[config.mk]
export PLATFORM = ihp-sg13g2
export DESIGN_NAME = irq_controller
export DESIGN_NICKNAME = d
export VERILOG_FILES = /design/src/rtl/irq_pkg.sv /design/src/rtl/irq_prio_enc.sv /design/src/rtl/irq_controller.sv
export SDC_FILE = /design/constraint.sdc
export NUM_CORES = 1
export LEC_CHECK = 0
export BUFFER_PORTS_ARGS = -buffer_cell sg13g2_buf_2
export CAP_MARGIN = 20
export CORE_UTILIZATION = 30
export DETAILED_ROUTE_END_ITERATION = 8
export MAX_ROUTING_LAYER = Metal4
export PLACE_DENSITY = 0.52
export RECOVER_POWER = 50
export SYNTH_ARGS = -nofsm -noshare
export SYNTH_HDL_FRONTEND = slang
export SYNTH_SLANG_ARGS = --single-unit
[constraint.sdc]
create_clock -name CLK -period 1.5 [get_ports CLK]
set_input_delay 0.225 -clock CLK [delete_from_list [all_inputs] [get_ports CLK]]
set_output_delay 0.225 -clock CLK [all_outputs]
set_load 0.05 [all_outputs]
[src/rtl/irq_pkg.sv]
// Shared definitions for the interrupt controller: FSM encoding,
// register offsets inside the controller's bus window, and the ID width.
package irq_pkg;

    typedef enum logic [1:0] {
        ST_IDLE  = 2'd0,
        ST_RAISE = 2'd1,
        ST_GAP   = 2'd2
    } irq_state_t;

    localparam logic [7:0] OFF_MASK = 8'd0;
    localparam logic [7:0] OFF_PEND = 8'd1;
    localparam logic [7:0] OFF_STAT = 8'd2;

    localparam int ID_W = 3;

endpackage

[src/rtl/irq_prio_enc.sv]
// Lowest-index-wins priority encoder with a valid flag.
// Purely combinational and N_SRC-parameterised so other arbiters can reuse it.
module irq_prio_enc
    import irq_pkg::*;
#(
    parameter int N_SRC = 4
) (
    input  logic [N_SRC-1:0] req,
    output logic [ID_W-1:0]  idx,
    output logic             valid
);

    // Scan from the top down so the lowest set index is the last one written.
    always_comb begin
        idx   = '0;
        valid = 1'b0;
        for (int i = N_SRC - 1; i >= 0; i--) begin
            idx   = req[i] ? ID_W'(i) : idx;
            valid = req[i] | valid;
        end
    end

endmodule

[src/rtl/irq_controller.sv]
// Prioritised interrupt controller on the 8-bit Micro bus.
// Registers at BASE_ADDR: +0 MASK (rw), +1 PEND (r, write-1-to-clear),
// +2 STAT (r; [2:0] last acknowledged ID, [7] acknowledge-timeout flag).
// Optional feature macro: IRQ_ACK_TIMEOUT_EN -- abandons an unacknowledged
// request after TIMEOUT cycles, leaving it pending so it is raised again.
module irq_controller
    import irq_pkg::*;
#(
    parameter int         N_SRC     = 4,
    parameter logic [7:0] BASE_ADDR = 8'hF0,
    parameter int         TIMEOUT   = 255
) (
    input  logic             CLK,
    input  logic             RESET,
    input  logic [N_SRC-1:0] IRQ_SRC,
    input  logic [7:0]       BUS_ADDR,
    input  logic [7:0]       BUS_DATA_IN,
    input  logic             BUS_WE,
    output logic [7:0]       BUS_DATA_OUT,
    output logic             BUS_DATA_OUT_EN,
    output logic             IRQ_RAISE,
    output logic [ID_W-1:0]  IRQ_ID,
    input  logic             IRQ_ACK
);

    localparam logic [7:0] ADDR_MASK = BASE_ADDR + OFF_MASK;
    localparam logic [7:0] ADDR_PEND = BASE_ADDR + OFF_PEND;
    localparam logic [7:0] ADDR_STAT = BASE_ADDR + OFF_STAT;

    logic [N_SRC-1:0] src_q_r;
    logic [N_SRC-1:0] mask_r;
    logic [N_SRC-1:0] pend_r;
    logic [N_SRC-1:0] pend_nxt_s;
    logic [N_SRC-1:0] evt_s;
    logic [N_SRC-1:0] req_s;
    logic [N_SRC-1:0] ack_sel_s;
    irq_state_t       state_r;
    logic             raise_r;
    logic [ID_W-1:0]  id_r;
    logic [ID_W-1:0]  stat_id_r;
    logic             to_flag_r;
    logic [7:0]       dout_r;
    logic             dout_en_r;
    logic [7:0]       rd_data_s;
    logic             hit_mask_s;
    logic             hit_pend_s;
    logic             hit_stat_s;
    logic             rd_s;
    logic             wr_mask_s;
    logic             wr_pend_s;
    logic             wr_stat_s;
    logic             ack_fire_s;
    logic             to_hit_s;
    logic [ID_W-1:0]  enc_idx_s;
    logic             enc_valid_s;
    logic             unused_s;

    // Upper write-data bits beyond N_SRC carry no meaning for MASK/PEND.
    assign unused_s = ^BUS_DATA_IN;

    assign hit_mask_s = (BUS_ADDR == ADDR_MASK);
    assign hit_pend_s = (BUS_ADDR == ADDR_PEND);
    assign hit_stat_s = (BUS_ADDR == ADDR_STAT);
    assign rd_s       = (hit_mask_s | hit_pend_s | hit_stat_s) & ~BUS_WE;
    assign wr_mask_s  = hit_mask_s & BUS_WE;
    assign wr_pend_s  = hit_pend_s & BUS_WE;
    assign wr_stat_s  = hit_stat_s & BUS_WE;

    assign evt_s      = IRQ_SRC & ~src_q_r;
    assign req_s      = pend_r & mask_r;
    assign ack_fire_s = (state_r == ST_RAISE) & IRQ_ACK;
    assign ack_sel_s  = N_SRC'(32'd1) << id_r;

    irq_prio_enc #(
        .N_SRC (N_SRC)
    ) u_prio_enc (
        .req   (req_s),
        .idx   (enc_idx_s),
        .valid (enc_valid_s)
    );

`ifdef IRQ_ACK_TIMEOUT_EN
    localparam int CNT_W = $clog2(TIMEOUT + 1);
    logic [CNT_W-1:0] cnt_r;

    // Count cycles spent in RAISE; held at zero elsewhere so each entry starts fresh.
    always_ff @(posedge CLK or negedge RESET) begin
        if (!RESET) begin
            cnt_r <= '0;
        end else if (state_r == ST_RAISE) begin
            cnt_r <= cnt_r + CNT_W'(32'd1);
        end else begin
            cnt_r <= '0;
        end
    end

    assign to_hit_s = (state_r == ST_RAISE) & ~IRQ_ACK & (cnt_r == CNT_W'(TIMEOUT - 1));
`else
    // Without the counter the request never expires.
    assign to_hit_s = (TIMEOUT < 0);
`endif

    // Next pending vector: clears first, fresh events last so an event always wins.
    always_comb begin
        pend_nxt_s = pend_r;
        if (wr_pend_s) begin
            pend_nxt_s = pend_nxt_s & ~BUS_DATA_IN[N_SRC-1:0];
        end else begin
            pend_nxt_s = pend_nxt_s;
        end
        if (ack_fire_s) begin
            pend_nxt_s = pend_nxt_s & ~ack_sel_s;
        end else begin
            pend_nxt_s = pend_nxt_s;
        end
        pend_nxt_s = pend_nxt_s | evt_s;
    end

    // Edge-detect history, pending latch and mask register.
    always_ff @(posedge CLK or negedge RESET) begin
        if (!RESET) begin
            src_q_r <= '0;
            pend_r  <= '0;
            mask_r  <= '0;
        end else begin
            src_q_r <= IRQ_SRC;
            pend_r  <= pend_nxt_s;
            if (wr_mask_s) begin
                mask_r <= BUS_DATA_IN[N_SRC-1:0];
            end else begin
                mask_r <= mask_r;
            end
        end
    end

    // Timeout flag: set on expiry (wins over a same-cycle clear), cleared by writing 1 to STAT[7].
    always_ff @(posedge CLK or negedge RESET) begin
        if (!RESET) begin
            to_flag_r <= 1'b0;
        end else if (to_hit_s) begin
            to_flag_r <= 1'b1;
        end else if (wr_stat_s && BUS_DATA_IN[7]) begin
            to_flag_r <= 1'b0;
        end else begin
            to_flag_r <= to_flag_r;
        end
    end

    // Request FSM: pick the winner in IDLE, hold it through RAISE, force one low cycle in GAP.
    always_ff @(posedge CLK or negedge RESET) begin
        if (!RESET) begin
            state_r   <= ST_IDLE;
            raise_r   <= 1'b0;
            id_r      <= '0;
            stat_id_r <= '0;
        end else begin
            case (state_r)
                ST_IDLE: begin
                    if (enc_valid_s) begin
                        state_r <= ST_RAISE;
                        raise_r <= 1'b1;
                        id_r    <= enc_idx_s;
                    end else begin
                        state_r <= ST_IDLE;
                        raise_r <= 1'b0;
                    end
                end
                ST_RAISE: begin
                    if (ack_fire_s) begin
                        state_r   <= ST_GAP;
                        raise_r   <= 1'b0;
                        stat_id_r <= id_r;
                    end else if (to_hit_s) begin
                        state_r <= ST_GAP;
                        raise_r <= 1'b0;
                    end else begin
                        state_r <= ST_RAISE;
                        raise_r <= 1'b1;
                    end
                end
                ST_GAP: begin
                    state_r <= ST_IDLE;
                    raise_r <= 1'b0;
                end
                default: begin
                    state_r <= ST_IDLE;
                    raise_r <= 1'b0;
                end
            endcase
        end
    end

    // Read mux over the three registers; unused upper bits read as zero.
    always_comb begin
        rd_data_s = 8'h00;
        if (hit_mask_s) begin
            rd_data_s = 8'(mask_r);
        end else if (hit_pend_s) begin
            rd_data_s = 8'(pend_r);
        end else if (hit_stat_s) begin
            rd_data_s = {to_flag_r, 4'b0000, stat_id_r};
        end else begin
            rd_data_s = 8'h00;
        end
    end

    // Registered bus read port; the enable lasts one cycle per read.
    always_ff @(posedge CLK or negedge RESET) begin
        if (!RESET) begin
            dout_r    <= 8'h00;
            dout_en_r <= 1'b0;
        end else if (rd_s) begin
            dout_r    <= rd_data_s;
            dout_en_r <= 1'b1;
        end else begin
            dout_r    <= dout_r;
            dout_en_r <= 1'b0;
        end
    end

    assign BUS_DATA_OUT    = dout_r;
    assign BUS_DATA_OUT_EN = dout_en_r;
    assign IRQ_RAISE       = raise_r;
    assign IRQ_ID          = id_r;

endmodule
### Word level (Yosys, flattened, before mapping)

Index checks and enable logic that the tools add are counted.
Widths: inputs -> output; s select.

| cells by class | value |
|---|---|
| equality and inequality tests | 4 |
| shift operators | 1 |
| reductions and logical operators | 3 |
| bitwise logic cells | 18 |
| muxes and demuxes | 16 |

Operators by type and width:

| cell | number |
|---|---|
| $eq 8x8->1 const B | 3 |
| $and 4x4->4 | 4 |
| $mux 4 | 4 |
| $mux 3 | 4 |
| $not 4->4 | 3 |
| $or 1x1->1 | 5 |
| $and 1x1->1 | 4 |
| $mux 1 | 4 |
| $mux 2 | 2 |
| $or 4x4->4 | 1 |
| $pmux 2 s2 | 1 |
| $reduce_and 2->1 | 2 |
| $shl 1x3->4 const A | 1 |
| $eq 2x1->1 const B | 1 |
| $logic_not 2->1 | 1 |
| $pmux 1 s2 | 1 |
| $not 1->1 | 1 |

| word-level totals | value |
|---|---|
| register bits | 30 |
| input port bits | 24 |
| output and inout port bits | 13 |
| logic and storage cells | 51 |

### Longest topological paths before layout

Gate-level depths: netlist of the first run.

| depth | value |
|---|---|
| depth after elaboration | 6 |
| depth in mapped cells | 5 |
| depth with buffers taken out | 4 |

### Hierarchy

Synthesis of the first run repeated with hierarchy kept, for this count alone.

| second synthesis, totals | value |
|---|---|
| cell total of the unflattened synthesis | 123 |
| area total of the unflattened synthesis | 2268.0 um^2 |

By module, submodules not included:

| module | times used | area each (um^2) | cells an instance |
|---|---|---|---|
| irq_controller | 1 | 2191.8 | 115 |
| irq_prio_enc | 1 | 76.2 | 8 |

### Least setup slack after synthesis of the first run

No wires, ideal clock.

| timing path | value |
|---|---|
| path type | register to register |
| from | reg state_r[0] |
| to | reg pend_r[2] |
| data arrival time | 0.886 ns |
| required time | 1.376 ns |
| setup slack | 0.490 ns |
| stages on the path, launching flop included | 5 |
| setup time | 0.124 ns |
| path buffers | 0 |
| cells stage by stage | dfrbpq_1 nand3b_1 or2_1 o21ai_1 o21ai_1 |

| on the way | value |
|---|---|
| longest elaborated chain between the ends | 4 |

Ends and longest elaborated chain:

| item | RTL line | RTL |
|---|---|---|
| start: declaration | irq_controller.sv:37 | `irq_state_t state_r;` |
| start signal: assignment | irq_controller.sv:152 | `state_r <= ST_IDLE;` |
| start signal: assignment | irq_controller.sv:160 | `state_r <= ST_RAISE;` |
| start signal: assignment | irq_controller.sv:164 | `state_r <= ST_IDLE;` |
| $eq 2x1->1 | irq_controller.sv:71 | `assign ack_fire_s = (state_r == ST_RAISE) & IRQ_ACK;` |
| $and 1x1->1 | irq_controller.sv:71 |  |
| $mux 4 | irq_controller.sv:111 | `if (ack_fire_s) begin` |
| $or 4x4->4 | irq_controller.sv:116 | `pend_nxt_s = pend_nxt_s \| evt_s;` |
| net pend_nxt_s[2] | irq_controller.sv:33 | `logic [N_SRC-1:0] pend_nxt_s;` |
| end signal: assignment | irq_controller.sv:127 | `pend_r <= pend_nxt_s;` |
| end: declaration | irq_controller.sv:32 | `logic [N_SRC-1:0] pend_r;` |

The timed path passes the listed nets, and every way through them passes these cells.
A chain may end at the register's enable or synchronous reset.

### Final worst setup path of the first run

Ends and elaborated chain as after synthesis.

==> flow_summary.json, run 1 <==
{
  "run_status": "finished clean",
  "htreeDepth": 2,
  "dieArea_sq_um": 13720,
  "metal3_length_microns": 1745,
  "pin_count": 37,
  "r2r_start": "state_r[0]",
  "setup_viol": 0,
  "max_stage_delay_ns": 0.23,
  "whs_ns": 0.1246,
  "postCtsHoldBufs": 0,
  "post_dp_cell_area_sq_um": 2273,
  "slew_headroom_pct": 84.66,
  "finalClockSkew_ns": 0.004438,
  "port_buffers": 27,
  "drtAntennaViolNets": 0,
  "drtIter0Drc": 50,
  "syn_inst": 112,
  "fin_area_sq_um": 2342,
  "cts_setup_buffers": 0,
  "core-area_sq_um": 6477,
  "grt_max_degree": 9,
  "arrival_ns": 1.04,
  "nets": 172,
  "dp_hpwl_microns": 3085,
  "dieHeight_microns": 117.1,
  "clock_latency_ns": 0.19,
  "p_total_mw": 1.508,
  "wire_per_inst_microns": 26.27,
  "cp_slowest_cell": "nand3b_1",
  "max_freq_ghz": 1.034,
  "n_fill_cell": 430,
  "synthToLayoutAreaGrowth_pct": 15.78,
  "drv_fanout": 0,
  "min_period_over_period_pct": 64.46,
  "end_kind": "flop",
  "crit_buf_inv": 0,
  "via_count": 894,
  "num_rows": 21,
  "finalHoldViolations": 0,
  "crit_start": "state_r[0]",
  "vias_per_cell": 6.082,
  "wirelength_microns": 3862,
  "syn_area_sq_um": 2023,
  "critPathRequiredTime_ns": 1.58,
  "hp-start": "IRQ_SRC[1]",
  "grt_first_pass_wirelength_microns": 6004,
  "min_path_type": "primary input to flop",
  "n_antenna_cell": 0,
  "rsz0062_at_grt": "false",
  "path_delay_family": "simple AND/OR/NAND/NOR gates",
  "gp_congestion": 0.5876,
  "timing.max_cap.violations": 0,
  "drtPass1Iterations": 4,
  "ir_worst_vdd_mv": 3.731,
  "ys_seq_elements": 23,
  "tns_ns": 0,
  "power_leakage_nw": 265.9,
  "nWellTaps": 0,
  "seq_area_frac_synth_pct": 55.70,
  "root_buffer": "buf_4",
  "utilization_pct": 36.16,
  "die_x_microns": 117.1,
  "crit_type": "flop to flop",
  "grt.total_usage_pct": 5.669,
  "period_minus_slack_ns": 0.9669,
  "grt_pass1_vias": 925,
  "critPathMaxFanout": 6,
  "powerDensity_nw_per_um2": 643.8,
  "avgSynthCellArea_sq_um": 18.06,
  "path_clk_slew_ns": 0.05,
  "drive_gt1_share_pct": 21.09,
  "cts_resized": 0,
  "cts_buffers": 5,
  "drc_errors": 0,
  "synth_cell_type_count": 24,
  "path_common_cell": "o21ai_1",
  "start_util_pct": 31.23,
  "cts_sinks": 23,
  "drv_slew": 0,
  "wl_metal2_microns": 2092,
  "worst_pin_slew_ns": 0.3846,
  "cts_tree": "built",
  "ys_warn_count": 1,
  "path_cells": "nand3b_1 > or2_1 > o21ai_1 > o21ai_1",
  "grt_overflow_total": 0,
  "crit_path_start_kind": "flop",
  "wl_metal4_microns": 24,
  "clockBufferDepth": 2,
  "antenna_found_initial": 0
}
==> where the power goes <==
part,internal (mW),switching [mW],total (mW)
registers,0.934,0.0504,0.985
clock network,0.125,0.132,0.257
logic,0.0966,0.170,0.266
==> cell type report <==
cell class | instances | area [sq um] | share of cell area, %
sequential | 23 | 1127 | 48.10
inverter | 4 | 21.77 | 0.9295
multi-input combinational | 77 | 807.4 | 34.47
clock inverter | 1 | 5.443 | 0.2324
tie | 5 | 36.29 | 1.549
timing repair buffer | 32 | 272.2 | 11.62
clock buffer | 5 | 72.58 | 3.098
==> logic make-up (layout without fill, tap and decap cells) <==
kind of cell	Yosys count	after routing	share of synthesized area [%]
and+or+nand+nor	54	54	26.19
DFF	23	23	55.70
AOI/OAI and AO/OA	16	16	7.439
buffers and inverters	11	42	4.036
muxes	7	7	6.278
other	1	5	0.3588
==> through the flow <==
| stage | setup slack, ns | std cells |
|---|---|---|
| floorplan | 0.4901 | 116 |
| global placement | 0.4084 | 141 |
| detailed placement | 0.3876 | 141 |
| CTS | 0.5094 | 147 |
| global route | 0.4218 | 147 |
| finish | 0.5331 | 147 |
==> per-layer routing <==
layer	GRT usage (%)	part of all wire [%]	vias to the layer above
Metal5	-	0	-
Metal3	6.762	45	12
Metal1	-	-	477
Metal2	9.871	54	405
Metal4	0	0.62	0
==> cell usage in the layout, fill, tap and decap left out, drive strengths merged <==
cell | synthesis | layout
buf | 7 | 37
dfrbpq | 23 | 23
nand2 | 14 | 14
nand3 | 12 | 12
o21ai | 11 | 11
mux2 | 7 | 7
inv | 4 | 5
and3 | 5 | 5
nand2b | 5 | 5
tielo | 1 | 5
nand3b | 4 | 4
nand4 | 4 | 4
a22oi | 3 | 3
nor2 | 3 | 3
nor4 | 3 | 3
a21oi | 2 | 2
nor2b | 2 | 2
or2 | 1 | 1
or4 | 1 | 1
==> sequential cells by signal (all words and copies together), names as in the netlist <==
name             flops
state_r              2
IRQ_ID               2
src_q_r              4
pend_r               4
BUS_DATA_OUT_EN      1
stat_id_r            2
mask_r               4
BUS_DATA_OUT         4
==> worst register-to-register path: stages, from the launching register on <==
cell and delay [ns]:
dfrbpq_1 0.22, nand3b_1 0.23, or2_1 0.19, o21ai_1 0.12, o21ai_1 0.08
==> Yosys cell counts, drive strengths merged <==
| library cell | number | area [sq um] |
|---|---|---|
| a21oi | 2 | 18.14 |
| a22oi | 3 | 32.55 |
| and3 | 5 | 63.50 |
| buf | 7 | 59.88 |
| dfrbpq | 23 | 1127 |
| inv | 4 | 21.77 |
| mux2 | 7 | 127.0 |
| nand2 | 14 | 105.2 |
| nand2b | 5 | 45.36 |
| nand3 | 12 | 108.9 |
| nand3b | 4 | 50.80 |
| nand4 | 4 | 43.55 |
| nor2 | 3 | 21.77 |
| nor2b | 2 | 21.77 |
| nor4 | 3 | 43.55 |
| o21ai | 11 | 99.79 |
| or2 | 1 | 9.072 |
| or4 | 1 | 16.33 |
| tielo | 1 | 7.258 |
==> path summary, 6_finish.rpt <==
path,end,slack (ns),cells after the start
setup / recovery,pend_r[2],0.53,4
hold reg to reg,state_r[0],0.27,1
setup reg to reg,pend_r[2],0.53,4
hold / removal,src_q_r[1],0.12,1
min in group asynchronous,IRQ_ID[0],0.36,1
max in group asynchronous,src_q_r[1],0.85,2
No activity file was read; power rests on OpenSTA's default activity.
==> run 2: changes to the inputs <==
--- a/config.mk
+++ b/config.mk
@@ -5,6 +5,7 @@
 export SDC_FILE = /design/constraint.sdc
 export NUM_CORES = 1
 export LEC_CHECK = 0
+export ABC_AREA = 1
 export BUFFER_PORTS_ARGS = -buffer_cell sg13g2_buf_2
 export CAP_MARGIN = 20
 export CORE_UTILIZATION = 30
==> constraint.sdc (replaced) <==
create_clock -name CLK -period 0.9 [get_ports CLK]
set_input_delay 0.135 -clock CLK [delete_from_list [all_inputs] [get_ports CLK]]
set_output_delay 0.135 -clock CLK [all_outputs]
set_load 0.05 [all_outputs]
==> run 2 against run 1 <==
Sequential cell count stayed put. Worst setup slack worse by 0.42 ns. Sequential share of layout area is 1.6 points lower. Hold slack worse by 0.094 ns. Global-route usage is 0.21 points lower. Largest cell class unchanged. Largest power group unchanged. Highest routed layer unchanged.
==> flow_summary.json, run 2 <==
{
  "drtIter0Drc": 62,
  "worst_pin_slew_ns": 0.2279,
  "synth_top_cells_by_area": "dfrbpq_1, nand2_1, o21ai_1, inv_1, nand2_2",
  "tns_ns": 0,
  "num_rows": 21,
  "cts_setup_buffers": 0,
  "min_path_type": "primary input to flop",
  "htreeDepth": 2,
  "crit_type": "flop to flop",
  "dp.cells": 170,
  "period_minus_slack_ns": 0.7855,
  "wirelength_microns": 3570,
  "p_total_mw": 2.516,
  "cts_sinks": 23,
  "pin_count": 37,
  "path_clk_slew_ns": 0.05,
  "drv_slew": 0,
  "r2r_start": "pend_r[3]",
  "rr_endpoint": "IRQ_ID[0]",
  "timing.max_cap.violations": 0,
  "ir_worst_vdd_mv": 5.998,
  "die_x_microns": 117.2,
  "avgSynthCellArea_sq_um": 15.12,
  "yosysMostFrequentCell": "nand2_1",
  "instances_no_fill": 178,
  "antenna_found_initial": 0,
  "grt_first_pass_wirelength_microns": 5832,
  "drive_gt1_share_pct": 24.16,
  "seq_area_frac_synth_pct": 55.60,
  "dieHeight_microns": 117.2,
  "run_status": "finished clean",
  "worstRegToRegCells": 5,
  "crit_path_start_kind": "flop",
  "cts_buffers": 5,
  "n_antenna_cell": 0,
  "yosysTopAreaCell": "dfrbpq_1",
  "min_period_over_period_pct": 87.28,
  "port_buffers": 27,
  "vias_per_cell": 5.039,
  "crit_start": "pend_r[3]",
  "syn_inst": 134,
  "gp_congestion": 0.6139,
  "setup_viol": 0,
  "utilization_pct": 37.51,
  "synth_ff_type": "dfrbpq_1",
  "max_freq_ghz": 1.273,
  "critPathMaxFanout": 4,
  "drv_fanout": 0,
  "via_count": 897,
  "rsz0062_at_grt": "false",
  "cts_tree": "built",
  "finalHoldViolations": 0,
  "powerDensity_nw_per_um2": 1035,
  "crit_path_end": "IRQ_ID[0]",
  "clockBufferDepth": 2,
  "power_leakage_nw": 257.5,
  "final_common_cell": "nand2_1",
  "drc_errors": 0,
  "grt.total_usage_pct": 5.461,
  "critPathRequiredTime_ns": 0.97,
  "nets": 201,
  "synth_common_cells": "nand2_1, dfrbpq_1, inv_1, o21ai_1, nand2_2",
  "dp_hpwl_microns": 2997,
  "synth_cell_type_count": 18,
  "finalClockSkew_ns": 0.003734,
  "clock_latency_ns": 0.19,
  "drtPass1Iterations": 4,
  "core-area_sq_um": 6477,
  "ys_seq_elements": 23,
  "r2r_slack_ns": 0.11,
  "syn_area_sq_um": 2027,
  "arrival_ns": 0.85,
  "layout_common_cells": "nand2_1, dfrbpq_1, buf_2",
  "drtAntennaViolNets": 0,
  "grt_pass1_vias": 988,
  "grt_overflow_total": 0,
  "whs_ns": 0.03037,
  "synth_top_cell_area_share_pct": 55.60,
  "grt_max_degree": 9,
  "start_util_pct": 31.29,
  "dieArea_sq_um": 13730,
  "root_buffer": "buf_4",
  "end_kind": "flop",
  "synthToLayoutAreaGrowth_pct": 19.87,
  "nWellTaps": 0,
  "slew_headroom_pct": 90.91,
  "wire_per_inst_microns": 20.06,
  "ys_warn_count": 1
}
run 2: changes by cell type after synthesis, moves of 4 or more:
| cell | delta |
|---|---|
| inv_1 | +12 |
| mux2_1 | -7 |
| nand2_2 | +7 |
| and3_1 | -5 |
| nand2_1 | +21 |
| nand3_1 | -6 |
| nand3b_1 | -4 |
run 2: kinds of logic (layout without fill, tap and decap cells):
group	Yosys count	in the layout	share of synthesized area, %
simple gates	68	68	28.47
flops	23	23	55.60
buf+inv	23	63	6.804
compound gates	19	19	8.772
other cells	1	5	0.3581
run 2: layout make-up:
type                       instances  area, sq um
clock inverter                     1        5.443
tie                                5        36.29
timing repair buffer              37        308.4
sequential                        23         1129
fill                             446         4048
clock buffer                       7        87.09
inverter                          18        101.6
multi-input combinational         87        762.0
run 2: critical path, cell delays in order, from the launching register on:
cell and delay, ns:
dfrbpq_1 0.19, inv_1 0.05, o21ai_1 0.09, o21ai_1 0.20, nand2_1 0.08, o21ai_1 0.05
run 2: layer usage:
layer | GRT usage (%) | routed length (microns)
Metal5 | - | 0
Metal4 | 0 | 7
Metal3 | 6.218 | 1609
Metal2 | 9.906 | 1953
run 2: power by group:
part / total, mW / switching, mW / internal, mW
Sequential: 1.64 / 0.0734 / 1.57
Clock: 0.458 / 0.224 / 0.233
Combinational: 0.417 / 0.276 / 0.141
run 2: worst min path at each step:
stage          cells past startpoint        from         end
2_1_floorplan                      0  IRQ_SRC[0]  src_q_r[0]
3_3_place_gp                       1  IRQ_SRC[3]  src_q_r[3]
3_5_place_dp                       1  IRQ_SRC[1]  src_q_r[1]
4_1_cts                            1  IRQ_SRC[1]  src_q_r[1]
5_1_grt                            1  IRQ_SRC[1]  src_q_r[1]
6_report                           1  IRQ_SRC[0]  src_q_r[0]
run 2: per-stage QoR:
step                      setup WS [ns]  cell area (sq um)
after floorplan                 0.03057               2058
after global placement        -0.006125               2341
after detailed placement       -0.02394               2341
after CTS                       0.08513               2433
after global routing           0.005575               2429
final                            0.1145               2429
run 2: repair_timing:
action                                  in CTS  in global routing
endpoints found under the setup margin       0                  4
gates resized for setup                      0                  2
hold buffers                                 0                  0
==> run 3: changes to the inputs <==
--- a/config.mk
+++ b/config.mk
@@ -5,7 +5,6 @@
 export SDC_FILE = /design/constraint.sdc
 export NUM_CORES = 1
 export LEC_CHECK = 0
-export ABC_AREA = 1
 export BUFFER_PORTS_ARGS = -buffer_cell sg13g2_buf_2
 export CAP_MARGIN = 20
 export CORE_UTILIZATION = 30
==> run 3 against run 2 <==
Sequential power about the same. Register-to-register slack worse by 0.02 ns. Core utilization down 0.34 points. Final area down 0.90%. Non-clock buffer count up 1. Die area down 0.12%. Worst setup slack worse by 0.015 ns. Hold slack better by 0.0052 ns. Combinational power up 7.7%. Critical path depth down 1. Total power about the same. Via count up 0.78%. Largest cell class unchanged.
==> flow_summary.json, run 3 (same netlist as run 1, synthesis figures left out) <==
{
  "layout_common_cells": "buf_2, dfrbpq_1, nand2_1, buf_1, nand3_1",
  "cts_resized": 0,
  "worstRegToRegCells": 4,
  "drive_gt1_share_pct": 22.88,
  "rsz0062_at_grt": "false",
  "htreeDepth": 2,
  "grt_max_degree": 9,
  "critPathRequiredTime_ns": 0.98,
  "max_freq_ghz": 1.249,
  "wire_per_inst_microns": 24.90,
  "n_antenna_cell": 0,
  "dieHeight_microns": 117.1,
  "slew_headroom_pct": 92.07,
  "port_buffers": 27,
  "drtPass1Iterations": 4,
  "min_period_over_period_pct": 88.95,
  "core-area_sq_um": 6477,
  "drv_slew": 0,
  "crit_path_start_kind": "flop",
  "power_leakage_nw": 262.3,
  "grt_pass1_vias": 969,
  "n_fill_cell": 427,
  "final_common_cell": "buf_2",
  "hp-start": "IRQ_SRC[2]",
  "timing.max_cap.violations": 0,
  "nWellTaps": 0,
  "ir_worst_vdd_mv": 7.047,
  "gp_congestion": 0.6218,
  "crit_type": "flop to flop",
  "drc_errors": 0,
  "arrival_ns": 0.88,
  "die_x_microns": 117.1,
  "synthToLayoutAreaGrowth_pct": 19.01,
  "nets": 178,
  "vias_per_cell": 5.908,
  "grt_first_pass_wirelength_microns": 5911,
  "end_kind": "flop",
  "clock_latency_ns": 0.19,
  "via_count": 904,
  "finalClockSkew_ns": 0.001686,
  "min_path_type": "primary input to flop",
  "dieArea_sq_um": 13720,
  "rr_endpoint": "pend_r[3]",
  "run_status": "finished clean",
  "start_util_pct": 31.23,
  "powerDensity_nw_per_um2": 1044,
  "root_buffer": "buf_4",
  "grt_overflow_total": 0,
  "postCtsHoldBufs": 0,
  "antenna_found_initial": 0,
  "path_clk_slew_ns": 0.04,
  "worst_pin_slew_ns": 0.1989,
  "fin_area_sq_um": 2408,
  "cts_setup_buffers": 0,
  "period_minus_slack_ns": 0.8006,
  "dp_hpwl_microns": 3137,
  "num_rows": 21,
  "cts_sinks": 23,
  "multi_input_comb_area_sq_um": 807.4,
  "cts_buffers": 5,
  "pin_count": 37,
  "wirelength_microns": 3810,
  "setup_viol": 0,
  "r2r_slack_ns": 0.1,
  "critPathMaxFanout": 5,
  "r2r_start": "state_r[0]",
  "drtAntennaViolNets": 0,
  "grt.total_usage_pct": 5.690,
  "drtIter0Drc": 55,
  "post_dp_cell_area_sq_um": 2342,
  "clockBufferDepth": 2,
  "p_total_mw": 2.515,
  "regArea_sq_um": 1129,
  "drv_fanout": 0,
  "finalHoldViolations": 0,
  "holdPathStages": 1,
  "cts_tree": "built",
  "min_to": "src_q_r[2]"
}
[run 3: cell types whose count changed in the layout (fill, tap and decap cells not counted), sizes merged, moves of 2 or more]
cell / before / now
a22oi: 1 / 3
inv: 19 / 5
o21ai: 13 / 11
mux2: 0 / 7
nand3: 6 / 12
nor4: 0 / 3
nand2: 42 / 14
nor2: 7 / 3
nand3b: 0 / 4
a21oi: 4 / 2
and3: 0 / 5
[run 3: worst max-delay path by stage]
stage | cells after the start | slack, ns | start | end
3_5_place_dp | 7 | -0.04 | BUS_ADDR[7] | pend_r[0]
4_1_cts | 4 | 0.09 | state_r[0] | pend_r[3]
5_1_grt | 4 | 0.03 | state_r[0] | pend_r[3]
6_report | 4 | 0.1 | state_r[0] | pend_r[3]
2_1_floorplan | 4 | -0.003 | state_r[0] | pend_r[3]
3_3_place_gp | 7 | -0.06 | BUS_ADDR[7] | pend_r[1]
[run 3: worst max-delay path: stages (launching register included)]
cell,delay (ns)
dfrbpq_2,0.21
nand3b_1,0.12
or2_1,0.17
o21ai_1,0.12
o21ai_1,0.07
[run 3: metrics by stage]
stage	TNS, ns	instances	util (%)	hold WS, ns	setup WS [ns]
final	0	153	37.17	0.03556	0.09942
after CTS	0	153	37.37	0.02744	0.09430
after global placement	-0.3026	147	36.16	0.2341	-0.05508
after floorplan	-0.002509	116	-	0.1672	-0.002509
after global routing	0	153	37.17	0.02262	0.02762
after detailed placement	-0.1903	147	36.16	0.2356	-0.04432
[run 3: metal layers]
metal / GRT usage, % / wire (microns) / vias up
Metal5: - / 0 / -
Metal4: 0 / 29 / 0
Metal3: 6.710 / 1740 / 12
Metal2: 10.01 / 2040 / 403
Metal1: - / - / 489
[run 3: power by group]
| part | internal [mW] | switching [mW] |
|---|---|---|
| clock | 0.208 | 0.215 |
| sequential | 1.56 | 0.0815 |
| combinational | 0.166 | 0.283 |
[run 3: cell type report]
cell class	instances	share of cell area [%]
clock buffer	5	3.014
sequential	23	46.87
timing repair buffer	38	13.94
tie	5	1.507
clock inverter	1	0.2261
multi-input combinational	77	33.53
inverter	4	0.9043
